===== config.mk =====
export PLATFORM = asap7
export DESIGN_NAME = ip_tx_arbiter_flat
export DESIGN_NICKNAME = d
export VERILOG_FILES = /design/src/rtl/ip_tx_arbiter_if.sv /design/src/rtl/ip_tx_arbiter.sv /design/src/flat_wrapper.sv
export SDC_FILE = /design/constraint.sdc
export NUM_CORES = 1
export LEC_CHECK = 0
export BUFFER_PORTS_ARGS = -buffer_cell BUFx2_ASAP7_75t_R
export CELL_PAD_IN_SITES_DETAIL_PLACEMENT = 0
export CELL_PAD_IN_SITES_GLOBAL_PLACEMENT = 1
export CORE_MARGIN = 1.5
export CORE_UTILIZATION = 35
export CORNER = TC
export DETAILED_ROUTE_END_ITERATION = 7
export GPL_TIMING_DRIVEN = 0
export HOLD_SLACK_MARGIN = 12.0
export PLACE_DENSITY_LB_ADDON = 0.1
export SYNTH_ARGS = -nofsm -noshare
export SYNTH_HDL_FRONTEND = slang
export SYNTH_SLANG_ARGS = --single-unit

===== constraint.sdc =====
# times in ps, capacitances in fF
create_clock -name aclk_i -period 440 [get_ports aclk_i]
set_input_delay 88 -clock aclk_i [delete_from_list [all_inputs] [get_ports aclk_i]]
set_output_delay 88 -clock aclk_i [all_outputs]
set_load 5 [all_outputs]

===== src/rtl/ip_tx_arbiter_if.sv =====
// Signal bundle between ip_tx_arbiter, its two requesters and the packet transmitter.
// The slave modport is the arbiter's view; master is the surrounding environment.
interface ip_tx_arbiter_if #(
  parameter int COUNT_WIDTH = 16
);
  logic                   req0_valid;
  logic                   req1_valid;
  logic [31:0]            req0_ip_address;
  logic [31:0]            req1_ip_address;
  logic [47:0]            req0_mac_address;
  logic [47:0]            req1_mac_address;
  logic [9:0]             req0_message;
  logic [9:0]             req1_message;
  logic                   req0_ready;
  logic                   req1_ready;
  logic                   req0_done;
  logic                   req1_done;
  logic [31:0]            recipient_ip_address;
  logic [47:0]            recipient_mac_address;
  logic [9:0]             recipient_message;
  logic                   start_ip_txn;
  logic                   ready_for_send;
  logic                   busy;
  logic [COUNT_WIDTH-1:0] tx_count;
  logic                   txn_error;

  modport slave (
    input  req0_valid, req1_valid,
    input  req0_ip_address, req1_ip_address,
    input  req0_mac_address, req1_mac_address,
    input  req0_message, req1_message,
    input  ready_for_send,
    output req0_ready, req1_ready, req0_done, req1_done,
    output recipient_ip_address, recipient_mac_address, recipient_message,
    output start_ip_txn, busy, tx_count, txn_error
  );

  modport master (
    output req0_valid, req1_valid,
    output req0_ip_address, req1_ip_address,
    output req0_mac_address, req1_mac_address,
    output req0_message, req1_message,
    output ready_for_send,
    input  req0_ready, req1_ready, req0_done, req1_done,
    input  recipient_ip_address, recipient_mac_address, recipient_message,
    input  start_ip_txn, busy, tx_count, txn_error
  );
endinterface


===== src/rtl/ip_tx_arbiter.sv =====
// Round-robin arbiter feeding one packet transmitter from two requesters,
// with a start-timeout watchdog and a completed-packet counter.
module ip_tx_arbiter #(
  parameter int START_TIMEOUT = 8,
  parameter int COUNT_WIDTH   = 16
) (
  input logic            aclk_i,
  input logic            areset_i,
  ip_tx_arbiter_if.slave bus
);

  localparam logic [1:0] IDLE      = 2'd0;
  localparam logic [1:0] LAUNCH    = 2'd1;
  localparam logic [1:0] WAIT_BUSY = 2'd2;
  localparam logic [1:0] WAIT_DONE = 2'd3;

  localparam int               TMO_W    = (START_TIMEOUT > 1) ? $clog2(START_TIMEOUT) : 1;
  localparam logic [TMO_W-1:0] TMO_LAST = TMO_W'(START_TIMEOUT - 1);

  logic [1:0]             state_q, state_d;
  logic                   last_q, last_d;
  logic                   owner_q, owner_d;
  logic [TMO_W-1:0]       tmo_q, tmo_d;
  logic [31:0]            ip_q, ip_d;
  logic [47:0]            mac_q, mac_d;
  logic [9:0]             msg_q, msg_d;
  logic                   done0_q, done0_d;
  logic                   done1_q, done1_d;
  logic [COUNT_WIDTH-1:0] count_q, count_d;
  logic                   err_q, err_d;
  logic                   grant;
  logic                   sel;

  // On a tie the requester that did not win last time is chosen; reset is
  // masked here so no accept can leak through a reset cycle.
  always_comb begin
    sel   = (bus.req0_valid && bus.req1_valid) ? ~last_q : bus.req1_valid;
    grant = !areset_i && (state_q == IDLE) && bus.ready_for_send &&
            (bus.req0_valid || bus.req1_valid);
  end

  assign bus.req0_ready = grant & ~sel;
  assign bus.req1_ready = grant &  sel;

  always_comb begin
    state_d = state_q;
    last_d  = last_q;
    owner_d = owner_q;
    tmo_d   = tmo_q;
    ip_d    = ip_q;
    mac_d   = mac_q;
    msg_d   = msg_q;
    count_d = count_q;
    err_d   = err_q;
    done0_d = 1'b0;
    done1_d = 1'b0;
    case (state_q)
      IDLE: begin
        if (grant) begin
          state_d = LAUNCH;
          last_d  = sel;
          owner_d = sel;
          ip_d    = sel ? bus.req1_ip_address  : bus.req0_ip_address;
          mac_d   = sel ? bus.req1_mac_address : bus.req0_mac_address;
          msg_d   = sel ? bus.req1_message     : bus.req0_message;
        end
      end
      LAUNCH: begin
        tmo_d   = '0;
        state_d = WAIT_BUSY;
      end
      WAIT_BUSY: begin
        if (!bus.ready_for_send) begin
          state_d = WAIT_DONE;
        end else if (tmo_q == TMO_LAST) begin
          err_d   = 1'b1;
          state_d = IDLE;
        end else begin
          tmo_d = tmo_q + TMO_W'(1);
        end
      end
      WAIT_DONE: begin
        if (bus.ready_for_send) begin
          done0_d = ~owner_q;
          done1_d = owner_q;
          count_d = count_q + COUNT_WIDTH'(1);
          state_d = IDLE;
        end
      end
      default: state_d = IDLE;
    endcase
  end

  always_ff @(posedge aclk_i) begin
    if (areset_i) begin
      state_q <= IDLE;
      last_q  <= 1'b1;
      owner_q <= 1'b0;
      tmo_q   <= '0;
      ip_q    <= '0;
      mac_q   <= '0;
      msg_q   <= '0;
      done0_q <= 1'b0;
      done1_q <= 1'b0;
      count_q <= '0;
      err_q   <= 1'b0;
    end else begin
      state_q <= state_d;
      last_q  <= last_d;
      owner_q <= owner_d;
      tmo_q   <= tmo_d;
      ip_q    <= ip_d;
      mac_q   <= mac_d;
      msg_q   <= msg_d;
      done0_q <= done0_d;
      done1_q <= done1_d;
      count_q <= count_d;
      err_q   <= err_d;
    end
  end

  assign bus.req0_done             = done0_q;
  assign bus.req1_done             = done1_q;
  assign bus.recipient_ip_address  = ip_q;
  assign bus.recipient_mac_address = mac_q;
  assign bus.recipient_message     = msg_q;
  assign bus.start_ip_txn          = (state_q == LAUNCH);
  assign bus.busy                  = (state_q != IDLE);
  assign bus.tx_count              = count_q;
  assign bus.txn_error             = err_q;

endmodule


===== src/flat_wrapper.sv =====
// flat-port wrapper written by rule: the top's interface ports become plain ports
module ip_tx_arbiter_flat 
#(
  parameter int START_TIMEOUT = 8,
  parameter int COUNT_WIDTH   = 16
)
  (aclk_i, areset_i, bus_req0_valid, bus_req1_valid, bus_req0_ip_address, bus_req1_ip_address, bus_req0_mac_address, bus_req1_mac_address, bus_req0_message, bus_req1_message, bus_ready_for_send, bus_req0_ready, bus_req1_ready, bus_req0_done, bus_req1_done, bus_recipient_ip_address, bus_recipient_mac_address, bus_recipient_message, bus_start_ip_txn, bus_busy, bus_tx_count, bus_txn_error);
  ip_tx_arbiter_if #(.COUNT_WIDTH(COUNT_WIDTH)) bus_i ();
  input logic aclk_i;
  input logic areset_i;
  input wire logic [$bits(bus_i.req0_valid)-1:0] bus_req0_valid;
  input wire logic [$bits(bus_i.req1_valid)-1:0] bus_req1_valid;
  input wire logic [$bits(bus_i.req0_ip_address)-1:0] bus_req0_ip_address;
  input wire logic [$bits(bus_i.req1_ip_address)-1:0] bus_req1_ip_address;
  input wire logic [$bits(bus_i.req0_mac_address)-1:0] bus_req0_mac_address;
  input wire logic [$bits(bus_i.req1_mac_address)-1:0] bus_req1_mac_address;
  input wire logic [$bits(bus_i.req0_message)-1:0] bus_req0_message;
  input wire logic [$bits(bus_i.req1_message)-1:0] bus_req1_message;
  input wire logic [$bits(bus_i.ready_for_send)-1:0] bus_ready_for_send;
  output wire logic [$bits(bus_i.req0_ready)-1:0] bus_req0_ready;
  output wire logic [$bits(bus_i.req1_ready)-1:0] bus_req1_ready;
  output wire logic [$bits(bus_i.req0_done)-1:0] bus_req0_done;
  output wire logic [$bits(bus_i.req1_done)-1:0] bus_req1_done;
  output wire logic [$bits(bus_i.recipient_ip_address)-1:0] bus_recipient_ip_address;
  output wire logic [$bits(bus_i.recipient_mac_address)-1:0] bus_recipient_mac_address;
  output wire logic [$bits(bus_i.recipient_message)-1:0] bus_recipient_message;
  output wire logic [$bits(bus_i.start_ip_txn)-1:0] bus_start_ip_txn;
  output wire logic [$bits(bus_i.busy)-1:0] bus_busy;
  output wire logic [$bits(bus_i.tx_count)-1:0] bus_tx_count;
  output wire logic [$bits(bus_i.txn_error)-1:0] bus_txn_error;
  assign bus_i.req0_valid = bus_req0_valid;
  assign bus_i.req1_valid = bus_req1_valid;
  assign bus_i.req0_ip_address = bus_req0_ip_address;
  assign bus_i.req1_ip_address = bus_req1_ip_address;
  assign bus_i.req0_mac_address = bus_req0_mac_address;
  assign bus_i.req1_mac_address = bus_req1_mac_address;
  assign bus_i.req0_message = bus_req0_message;
  assign bus_i.req1_message = bus_req1_message;
  assign bus_i.ready_for_send = bus_ready_for_send;
  assign bus_req0_ready = bus_i.req0_ready;
  assign bus_req1_ready = bus_i.req1_ready;
  assign bus_req0_done = bus_i.req0_done;
  assign bus_req1_done = bus_i.req1_done;
  assign bus_recipient_ip_address = bus_i.recipient_ip_address;
  assign bus_recipient_mac_address = bus_i.recipient_mac_address;
  assign bus_recipient_message = bus_i.recipient_message;
  assign bus_start_ip_txn = bus_i.start_ip_txn;
  assign bus_busy = bus_i.busy;
  assign bus_tx_count = bus_i.tx_count;
  assign bus_txn_error = bus_i.txn_error;
  ip_tx_arbiter #(.START_TIMEOUT(START_TIMEOUT), .COUNT_WIDTH(COUNT_WIDTH)) u_core (.aclk_i(aclk_i), .areset_i(areset_i), .bus(bus_i));
endmodule

==> reports/results.ini, run 1 <==
[setup_path]
cpMaxStageDelayCell=DFFHQNx1
rr_worst_depth=6
crit_type=register to output pin
cp_top_family=buffers and inverters
start_kind=register
cpMostUsedCell=BUFx6f
end_kind=output pin
worstSetupStartpoint=u_core.state_q[0]
critPathArrivalTime_ps=305
slowest_delay_ps=54
required_ps=352
path_cells=BUFx6f > NAND2x2 > OR4x2 > BUFx6f > NOR2x2 > BUFx2
reg2reg_to=u_core.bus.tx_count[14]
r2r_setup_slack_ps=179
crit_buf_inv=3
path_max_fanout=10
timing.rr.start=u_core.state_q[0]

[clocking]
cts_resized=0
clkSlewWorstSetupHoldPaths_ps=15
clockRootBuffer=BUFx4
numCtsBuffers=17
clock-sinks=116
cts_buffer_depth=2
clock_latency_ps=84
cts_tree=built
cts.hold.buffers_added=0
cts_setup_buffers=0
htree_levels=4

[floorplanning]
start_util=0.357
dieHeight_um=19.5
core_area_sq_um=267
rows=60
die_x_um=19.5
die_area_sq_um=381
ios=298

[power_and_ir_drop]
p_leak_uw=0.124
ir_drop_mv=3.62
pwr_density_cell_nw_per_um2=8000

[cells_and_area]
antenna_cells=0
instances_no_fill=1227
layout_common_cells=BUFx2 (354), OA211x2 (182), DFFHQNx1 (116)
drive_above_1_share=0.569
layout_commonest_cell=BUFx2
finalNetCount=1279
syn_to_final_growth_pct=33.0
stdcell_area_sq_um=127

[run]
cap_violations=0

[timing]
rsz0062_at_grt=false
worst-slew-pin-transition_ps=62.2
hold_viol=0
finalCriticalPeriod_ps=393
setup_violations=0
worst_slack_ps=46.9
finalMaxSlewViolations=0
tns_ps=0
fin_crit_sh=0.893
final.setup_skew_ps=6.13
max_freq_mhz=2540
slew-limit-headroom=0.806

[logic_synthesis]
ys_types=30
synth_nets=964
yosys_most_used_dff=DFFHQNx1
synth_area_per_cell_sq_um=0.122
yosys_register_bits=116
seq_area_frac_synth=0.355
netlist_area_sq_um=95.4
synthCells=779
async_flop_share=0
ys_warn_count=1

[routing]
drt-total-wl_um=2980
vias_per_cell=6.96
routedWlPerCell_um=2.43
vias=8546
drtPass1Iterations=4
first_iter_violations=187
drc_errors=0
drtAntennaViolNets=0

[placement]
dpl_cell_area_sq_um=120
place.port_buffers=296
detailedPlace.worstSlack_ps=51.7
hpwlAfterDp_um=2290
dp_cells=1195
routabilityCongestion=0.533

[grt]
grt_util_all_layers=0.0909
grt_max_degree=17
grt-ovfl-total=0
grt_pass1_vias=7952
grt_pass1_wl_um=4390

[worst_hold_path]
holdPathStages=3
min-delay-start=areset_i
hold_path_class=input port to register
min_to=u_core.state_q[0]

[run_status]
status=completed

==> report_power, final <==
part	internal (uW)	total (uW)	leakage, uW	switching, uW
Sequential	342	355	0.0258	12.9
Clock	299	434	0.00958	135
Combinational	112	226	0.0885	114
==> cell families after synthesis <==
kind of cell / after synthesis / synth area share
flip-flops: 116 / 0.355
AND/OR/NAND/NOR: 167 / 0.162
XOR/XNOR: 3 / 0.00504
buffers and inverters: 198 / 0.140
AO/OA/AOI/OAI: 295 / 0.338
==> layout make-up <==
class | instances | area, sq um
fill | 1540 | 140
clock buffer | 31 | 6.36
timing repair buffer | 296 | 21.6
clock inverter | 1 | 0.0729
tap | 120 | 3.50
multi-input combinational | 465 | 48.2
buffer | 80 | 8.18
sequential | 116 | 33.8
inverter | 118 | 5.21
==> cell usage after synthesis (5+ instances only) <==
master	count	share of area
AND2x2	11	0.010
AND3x1	6	0.0055
AND5x1	11	0.013
AO21x1	94	0.086
BUFx12f	10	0.028
BUFx2	55	0.042
BUFx3	11	0.010
DFFHQNx1	116	0.35
INVx1	115	0.053
NAND2x1	92	0.084
NOR2x1	13	0.012
OA211x2	182	0.22
OA21x2	6	0.0064
OR2x2	5	0.0046
OR3x1	10	0.0092
OR4x1	8	0.0086
==> sequential cells by signal, indices dropped and copies added (netlist names) <==
| signal | flops |
|---|---|
| u_core.bus.recipient_mac_address | 48 |
| u_core.last_q | 1 |
| u_core.bus.recipient_message | 10 |
| u_core.tmo_q | 3 |
| u_core.bus.tx_count | 16 |
| u_core.bus.req1_done | 1 |
| u_core.bus.txn_error | 1 |
| u_core.state_q | 2 |
| u_core.owner_q | 1 |
| u_core.bus.recipient_ip_address | 32 |
| u_core.bus.req0_done | 1 |
==> metrics by stage <==
stage / total power [uW] / util / hold slack (ps)
3_3_place_gp: 591 / 0.451 / 61.5
2_1_floorplan: 523 / - / 59.9
3_5_place_dp: 591 / 0.451 / 62.3
5_1_grt: 1040 / 0.476 / 30.5
6_report: 1020 / 0.476 / 32.7
4_1_cts: 1020 / 0.476 / 31.3
==> routing by layer <==
layer  global-route usage  up-vias  wire (um)
M1                      -     3349          -
M2                  0.196     4445       1140
M3                  0.157      554       1220
M4                 0.0438      198        321
M5                 0.0553        0        292
M6                      0        0          0
M7                      0        -          0
==> worst min-delay path, cell delays in order <==
cell	delay (ps)
BUFx2	17
OR3x1	17
NAND2x1	7
==> how the worst max path moves through the flow <==
stage / cells past startpoint / slack (ps) / to
detailed placement: 7 / 52 / bus_req0_ready
global placement: 7 / 54 / bus_req0_ready
global route: 5 / 35 / bus_req0_ready
finish: 6 / 47 / bus_req1_ready
CTS: 5 / 46 / bus_req0_ready
floorplan: 5 / 133 / bus_req0_ready
(Power assumes the default switching activity.)
==> run 2: changes to the inputs <==
--- a/config.mk
+++ b/config.mk
@@ -9,7 +9,7 @@
 export CELL_PAD_IN_SITES_DETAIL_PLACEMENT = 0
 export CELL_PAD_IN_SITES_GLOBAL_PLACEMENT = 1
 export CORE_MARGIN = 1.5
-export CORE_UTILIZATION = 35
+export CORE_UTILIZATION = 34
 export CORNER = TC
 export DETAILED_ROUTE_END_ITERATION = 7
 export GPL_TIMING_DRIVEN = 0
==> constraint.sdc (replaced) <==
# times in ps, capacitances in fF
create_clock -name aclk_i -period 320 [get_ports aclk_i]
set_input_delay 64 -clock aclk_i [delete_from_list [all_inputs] [get_ports aclk_i]]
set_output_delay 64 -clock aclk_i [all_outputs]
set_load 5 [all_outputs]
==> reports/results.ini, run 2 (synthesis gave the netlist of run 1 again) <==
[cells_and_area]
layout_common_cells=BUFx2 (349), OA211x2 (182), DFFHQNx1 (116)
drive_above_1_share=0.576  ; +0.00641
ff_latch_area_sq_um=33.8  ; unchanged
layout_commonest_cell=BUFx2
finalNetCount=1291  ; +0.94%
antenna_cells=0  ; unchanged
n_fill_cell=1609  ; +4.5%
syn_to_final_growth_pct=34.6
largest_reg_flops=48  ; unchanged
multi_input_area_sq_um=48.4  ; +0.48%

[routing]
vias_per_cell=6.82  ; -2.0%
drc_errors=0  ; unchanged
dr_wl_m4_um=318  ; -0.93%
first_iter_violations=180  ; -3.7%
drt-total-wl_um=3010  ; +1.1%
drtPass1Iterations=6  ; +2
drtAntennaViolNets=0  ; unchanged
wl_m3_um=1240  ; +1.5%
routedWlPerCell_um=2.43  ; about the same
dr.max_layer_used=M5
vias=8468  ; -0.91%
m2Wirelength_um=1190  ; +4.5%

[run_status]
violations=setup timing
status=finished with violations

[clocking]
cts_tree=built
clkSlewWorstSetupHoldPaths_ps=16  ; about the same
cts_buffer_depth=2  ; unchanged
clock-sinks=116  ; unchanged
htree_levels=4  ; unchanged
numCtsBuffers=17  ; unchanged
clock_latency_ps=84  ; about the same
clockRootBuffer=BUFx4

[setup_path]
cpMostUsedCell=BUFx6f
critPathArrivalTime_ps=259  ; -46 ps
required_ps=256  ; -96 ps
end_kind=output pin
cpMaxStageDelayCell=DFFHQNx1
crit_type=register to output pin
path_cells=BUFx6f > NAND2x2 > OR4x2 > NOR2x2 > BUFx6f
slowest_delay_ps=54  ; about the same
start_kind=register
path_max_fanout=4  ; -6

[grt]
grt_pass1_wl_um=4380  ; -0.21%
grt_pass1_vias=8046  ; +1.2%
grt_util_all_layers=0.0898  ; -0.00116
grt_max_degree=17  ; unchanged
grt-ovfl-total=0  ; unchanged

[floorplanning]
rows=61  ; +1.7%
core_area_sq_um=275  ; +3.0%
dieHeight_um=19.7  ; +1.2%
die_area_sq_um=390  ; +2.5%
die_x_um=19.7  ; +1.2%
ios=298  ; unchanged
start_util=0.347  ; -0.0104

[timing]
max_freq_mhz=3100
finalCriticalPeriod_ps=323
worst_slack_ps=-3.00  ; -49.9 ps
worst-slew-pin-transition_ps=62.0  ; -0.252 ps
rsz0062_at_grt=true
hold_slack_ps=30.7  ; -1.93 ps
final.setup_skew_ps=6.69  ; +0.563 ps
hold_viol=0  ; unchanged
finalMaxSlewViolations=0  ; unchanged
fin_crit_sh=1.01
slew-limit-headroom=0.806  ; about the same
tns_ps=-3.00  ; -3.00 ps
setup_violations=1  ; +1

[power_and_ir_drop]
p_sw_frac=0.272  ; +0.0135
p_int_uw=1000  ; +33%
share_seq_of_total_power=0.353  ; +0.004
power.net_switching_uw=375  ; +43%
pwr_density_cell_nw_per_um2=10800  ; +34%
p_leak_uw=0.126  ; +1.9%
ir_drop_mv=3.52  ; -2.6%
power_frac_comb=0.232  ; +0.009
p_clk_frac=0.415  ; -0.013

[placement]
place.port_buffers=296  ; unchanged
routabilityCongestion=0.545  ; +2.1%
hpwlAfterDp_um=2300  ; +0.34%

[worst_hold_path]
hold_path_class=input port to register

[run]
cap_violations=0  ; unchanged

[run 2: cell count changes in the layout (fill, tap and decap cells not counted), sizes merged]
cell / before / now
BUF: 407 / 414
INV: 119 / 124
[run 2: cell type report]
| cell class | instances | share of cell area |
|---|---|---|
| buffer | 79 | 0.0648 |
| clock buffer | 26 | 0.0436 |
| clock inverter | 6 | 0.00420 |
| inverter | 118 | 0.0407 |
| multi-input combinational | 465 | 0.377 |
| sequential | 116 | 0.264 |
| tap | 122 | 0.0277 |
| timing repair buffer | 309 | 0.178 |
[run 2: worst max-delay path, delay by kind of cell (launching register included)]
family | cells | cell delay, ps
buf+inv | 2 | 44
flops | 1 | 54
simple gates | 3 | 76
[run 2: final timing paths]
check | startpoint | end | slack, ps | depth (start not counted)
worst max-delay path | u_core.state_q[1] | bus_req1_ready | -3 | 5
worst min-delay path | bus_req0_mac_address[17] | u_core.bus.recipient_mac_address[17] | 31 | 3
worst max register to register | u_core.state_q[0] | u_core.bus.tx_count[14] | 42 | 7
worst min register to register | u_core.tmo_q[2] | u_core.tmo_q[2] | 62 | 1
[run 2: metal layers]
metal / up-vias / GRT usage
M4: 180 / 0.0419
M1: 3373 / -
M6: 0 / 0
M5: 0 / 0.0455
M7: - / 0
M3: 558 / 0.157
M2: 4357 / 0.200
[run 2: power by group through the flow]
| stage | combinational, uW | sequential [uW] | clock, uW |
|---|---|---|---|
| after floorplan | 221 | 499 | 0 |
| after global placement | 314 | 500 | 0 |
| after detailed placement | 314 | 501 | 0 |
| after CTS | 319 | 488 | 579 |
| after global routing | 336 | 488 | 592 |
| final | 320 | 487 | 572 |
[run 2: through the flow]
stage / utilization / area [sq um] / worst slack, ps / total power (uW) / cells
floorplan: - / 95.4 / 61.2 / 720 / 779
global placement: 0.439 / 121 / -18.2 / 815 / 1197
detailed placement: 0.439 / 121 / -20.6 / 814 / 1197
CTS: 0.464 / 128 / -15.7 / 1390 / 1237
global route: 0.467 / 128 / -13.1 / 1420 / 1241
finish: 0.467 / 128 / -3.00 / 1380 / 1241
[run 2: repair_timing]
item	in CTS	in global routing
cloned	0	0
hold endpoints to repair	1	1
hold buffers	2	1
endpoints found under the setup margin	2	4
setup buffers	6	4
resized for setup	9	11
pin swaps	2	1
==> run 3: changes to the inputs <==
==> constraint.sdc (replaced) <==
# times in ps, capacitances in fF
create_clock -name aclk_i -period 280 [get_ports aclk_i]
set_input_delay 56 -clock aclk_i [delete_from_list [all_inputs] [get_ports aclk_i]]
set_output_delay 56 -clock aclk_i [all_outputs]
set_load 5 [all_outputs]
==> reports/results.ini, run 3 (synthesis gave the netlist of run 1 again) <==
[run_status]
status=finished with violations
violations=setup timing

[setup_path]
critPathArrivalTime_ps=258  ; about the same
start_kind=register
crit_type=register to output pin
required_ps=224  ; -32 ps
rr_worst_depth=8  ; +1
timing.rr.start=u_core.state_q[0]
end_kind=output pin
path_max_fanout=4  ; unchanged
reg2reg_to=u_core.bus.tx_count[15]
r2r_setup_slack_ps=-1  ; -43 ps

[clocking]
cts_buffer_depth=2  ; unchanged
numCtsBuffers=17  ; unchanged
clkSlewWorstSetupHoldPaths_ps=16  ; about the same
clock-sinks=116  ; unchanged
cts_tree=built
clockRootBuffer=BUFx4
htree_levels=4  ; unchanged
clock_latency_ps=84  ; about the same

[routing]
drtAntennaViolNets=0  ; unchanged
drt-total-wl_um=3010  ; unchanged
dr_wl_m4_um=320  ; +0.63%
first_iter_violations=213  ; +18%
m2Wirelength_um=1200  ; +0.17%
vias_per_cell=6.82  ; about the same
wl_m3_um=1240  ; -0.32%
vias=8498  ; +0.35%
routedWlPerCell_um=2.42  ; -0.40%
drc_errors=0  ; unchanged
drtPass1Iterations=5  ; -1

[cells_and_area]
layout_common_cells=BUFx2 (346), OA211x2 (182), DFFHQNx1 (115)
finalCoreUtilization=0.470  ; +0.00265
finalNetCount=1296  ; +0.39%
antenna_cells=0  ; unchanged
largest_reg_flops=48  ; unchanged
layout_commonest_cell=BUFx2
syn_to_final_growth_pct=35.3
drive_above_1_share=0.579  ; +0.00367

[floorplanning]
die_x_um=19.7  ; unchanged
ios=298  ; unchanged
die_area_sq_um=390  ; unchanged
core_area_sq_um=275  ; unchanged
dieHeight_um=19.7  ; unchanged
start_util=0.347  ; unchanged
rows=61  ; unchanged

[grt]
grt-ovfl-total=0  ; unchanged
grt_util_all_layers=0.0899  ; +0.000123
use_m3=0.158  ; +0.000536
grt_pass1_vias=8045  ; -0.012%
m4_usage=0.0422  ; +0.000300
gr-usage-m2=0.200  ; -0.000273
grt_most_used_layer=M2
grt_max_degree=17  ; unchanged
grt_pass1_wl_um=4380  ; about the same

[power_and_ir_drop]
p_leak_uw=0.128  ; +1.5%
p_int_uw=1150  ; +14%
share_seq_of_total_power=0.353  ; about the same
ir_drop_mv=4.02  ; +14%
p_clk_frac=0.414  ; about the same
power_frac_comb=0.233  ; about the same
finalPower_uw=1580  ; +14%
p_sw_frac=0.272  ; -0.000401
pwr_density_cell_nw_per_um2=12200  ; +14%
power.net_switching_uw=428  ; +14%

[placement]
place.port_buffers=296  ; unchanged
hpwlAfterDp_um=2300  ; unchanged
routabilityCongestion=0.545  ; unchanged

[worst_hold_path]
min-delay-start=bus_req0_mac_address[17]
holdPathStages=3  ; unchanged
min_to=u_core.bus.recipient_mac_address[17]
hold_path_class=input port to register

[timing]
hold_viol=0  ; unchanged
setup_violations=7  ; +6
slew-limit-headroom=0.806  ; about the same
worst_slack_ps=-34.3  ; -31.3 ps
worst-slew-pin-transition_ps=62.0  ; +0.0253 ps
hold_slack_ps=22.8  ; -7.89 ps
finalCriticalPeriod_ps=314
final.setup_skew_ps=6.29  ; -0.401 ps
finalMaxSlewViolations=0  ; unchanged
fin_crit_sh=1.12
max_freq_mhz=3180
rsz0062_at_grt=true

[run]
cap_violations=0  ; unchanged

[run 3: cell types whose count changed in the layout (fill, tap and decap cells not counted)]
cell | previous run | this run
BUFx3 | 22 | 27
BUFx2 | 349 | 346
BUFx6f | 7 | 9
AND2x2 | 10 | 9
AND2x4 | 1 | 2
BUFx4f | 2 | 3
DFFHQNx1 | 116 | 115
DFFHQNx2 | 0 | 1
INVx1 | 114 | 113
INVx3 | 3 | 4
[run 3: how the worst max path moves through the flow]
stage / endpoint / start / depth (start not counted) / slack [ps]
6_report: bus_req1_ready / u_core.state_q[1] / 5 / -34
5_1_grt: bus_req1_ready / u_core.state_q[1] / 5 / -45
4_1_cts: bus_req1_ready / u_core.state_q[1] / 6 / -48
3_3_place_gp: bus_req0_ready / bus_req0_valid / 7 / -42
2_1_floorplan: u_core.bus.recipient_ip_address[31] / u_core.state_q[1] / 7 / 29
3_5_place_dp: bus_req0_ready / bus_req0_valid / 7 / -45
[run 3: metrics by stage]
step / worst slack [ps] / cells / TNS (ps) / instance area (sq um)
6_report: -34.3 / 1246 / -67.8 / 129
4_1_cts: -47.7 / 1240 / -106 / 128
5_1_grt: -44.9 / 1246 / -141 / 129
3_5_place_dp: -44.6 / 1197 / -560 / 121
3_3_place_gp: -42.2 / 1197 / -393 / 121
2_1_floorplan: 29.0 / 779 / 0 / 95.4
[run 3: layout make-up]
type	count	area, sq um
Buffer	79	8.41
Clock buffer	26	5.60
Clock inverter	6	0.539
Fill cell	1606	146
Inverter	118	5.25
Multi-Input combinational cell	465	48.5
Sequential cell	116	33.8
Tap cell	122	3.56
Timing Repair Buffer	314	23.4
[run 3: routing by layer]
layer | vias up | share of wire
M5 | 0 | 0.086
M6 | 0 | 0
M2 | 4386 | 0.40
M4 | 180 | 0.11
M7 | - | 0
M3 | 549 | 0.41
M1 | 3383 | -
[run 3: repair_timing]
item | CTS | global route
setup buffers | 8 | 7
resized for setup | 20 | 13
hold endpoints to repair | 2 | 0
endpoints found under the setup margin | 4 | 12
hold buffers | 3 | 0
cloned | 0 | 1
pin swaps | 2 | 1
[run 3: critical path, stage by stage (launching register included)]
cell	delay, ps
DFFHQNx1	54
BUFx6f	22
NAND2x2	9
OR4x2	49
NOR2x2	18
BUFx6f	21
[run 3: power groups by stage]
stage               clock network (uW)  registers, uW  logic (uW)
CTS                                662            557         367
global route                       677            558         385
detailed placement                   0            572         358
floorplan                            0            570         252
finish                             653            557         367
global placement                     0            572         359
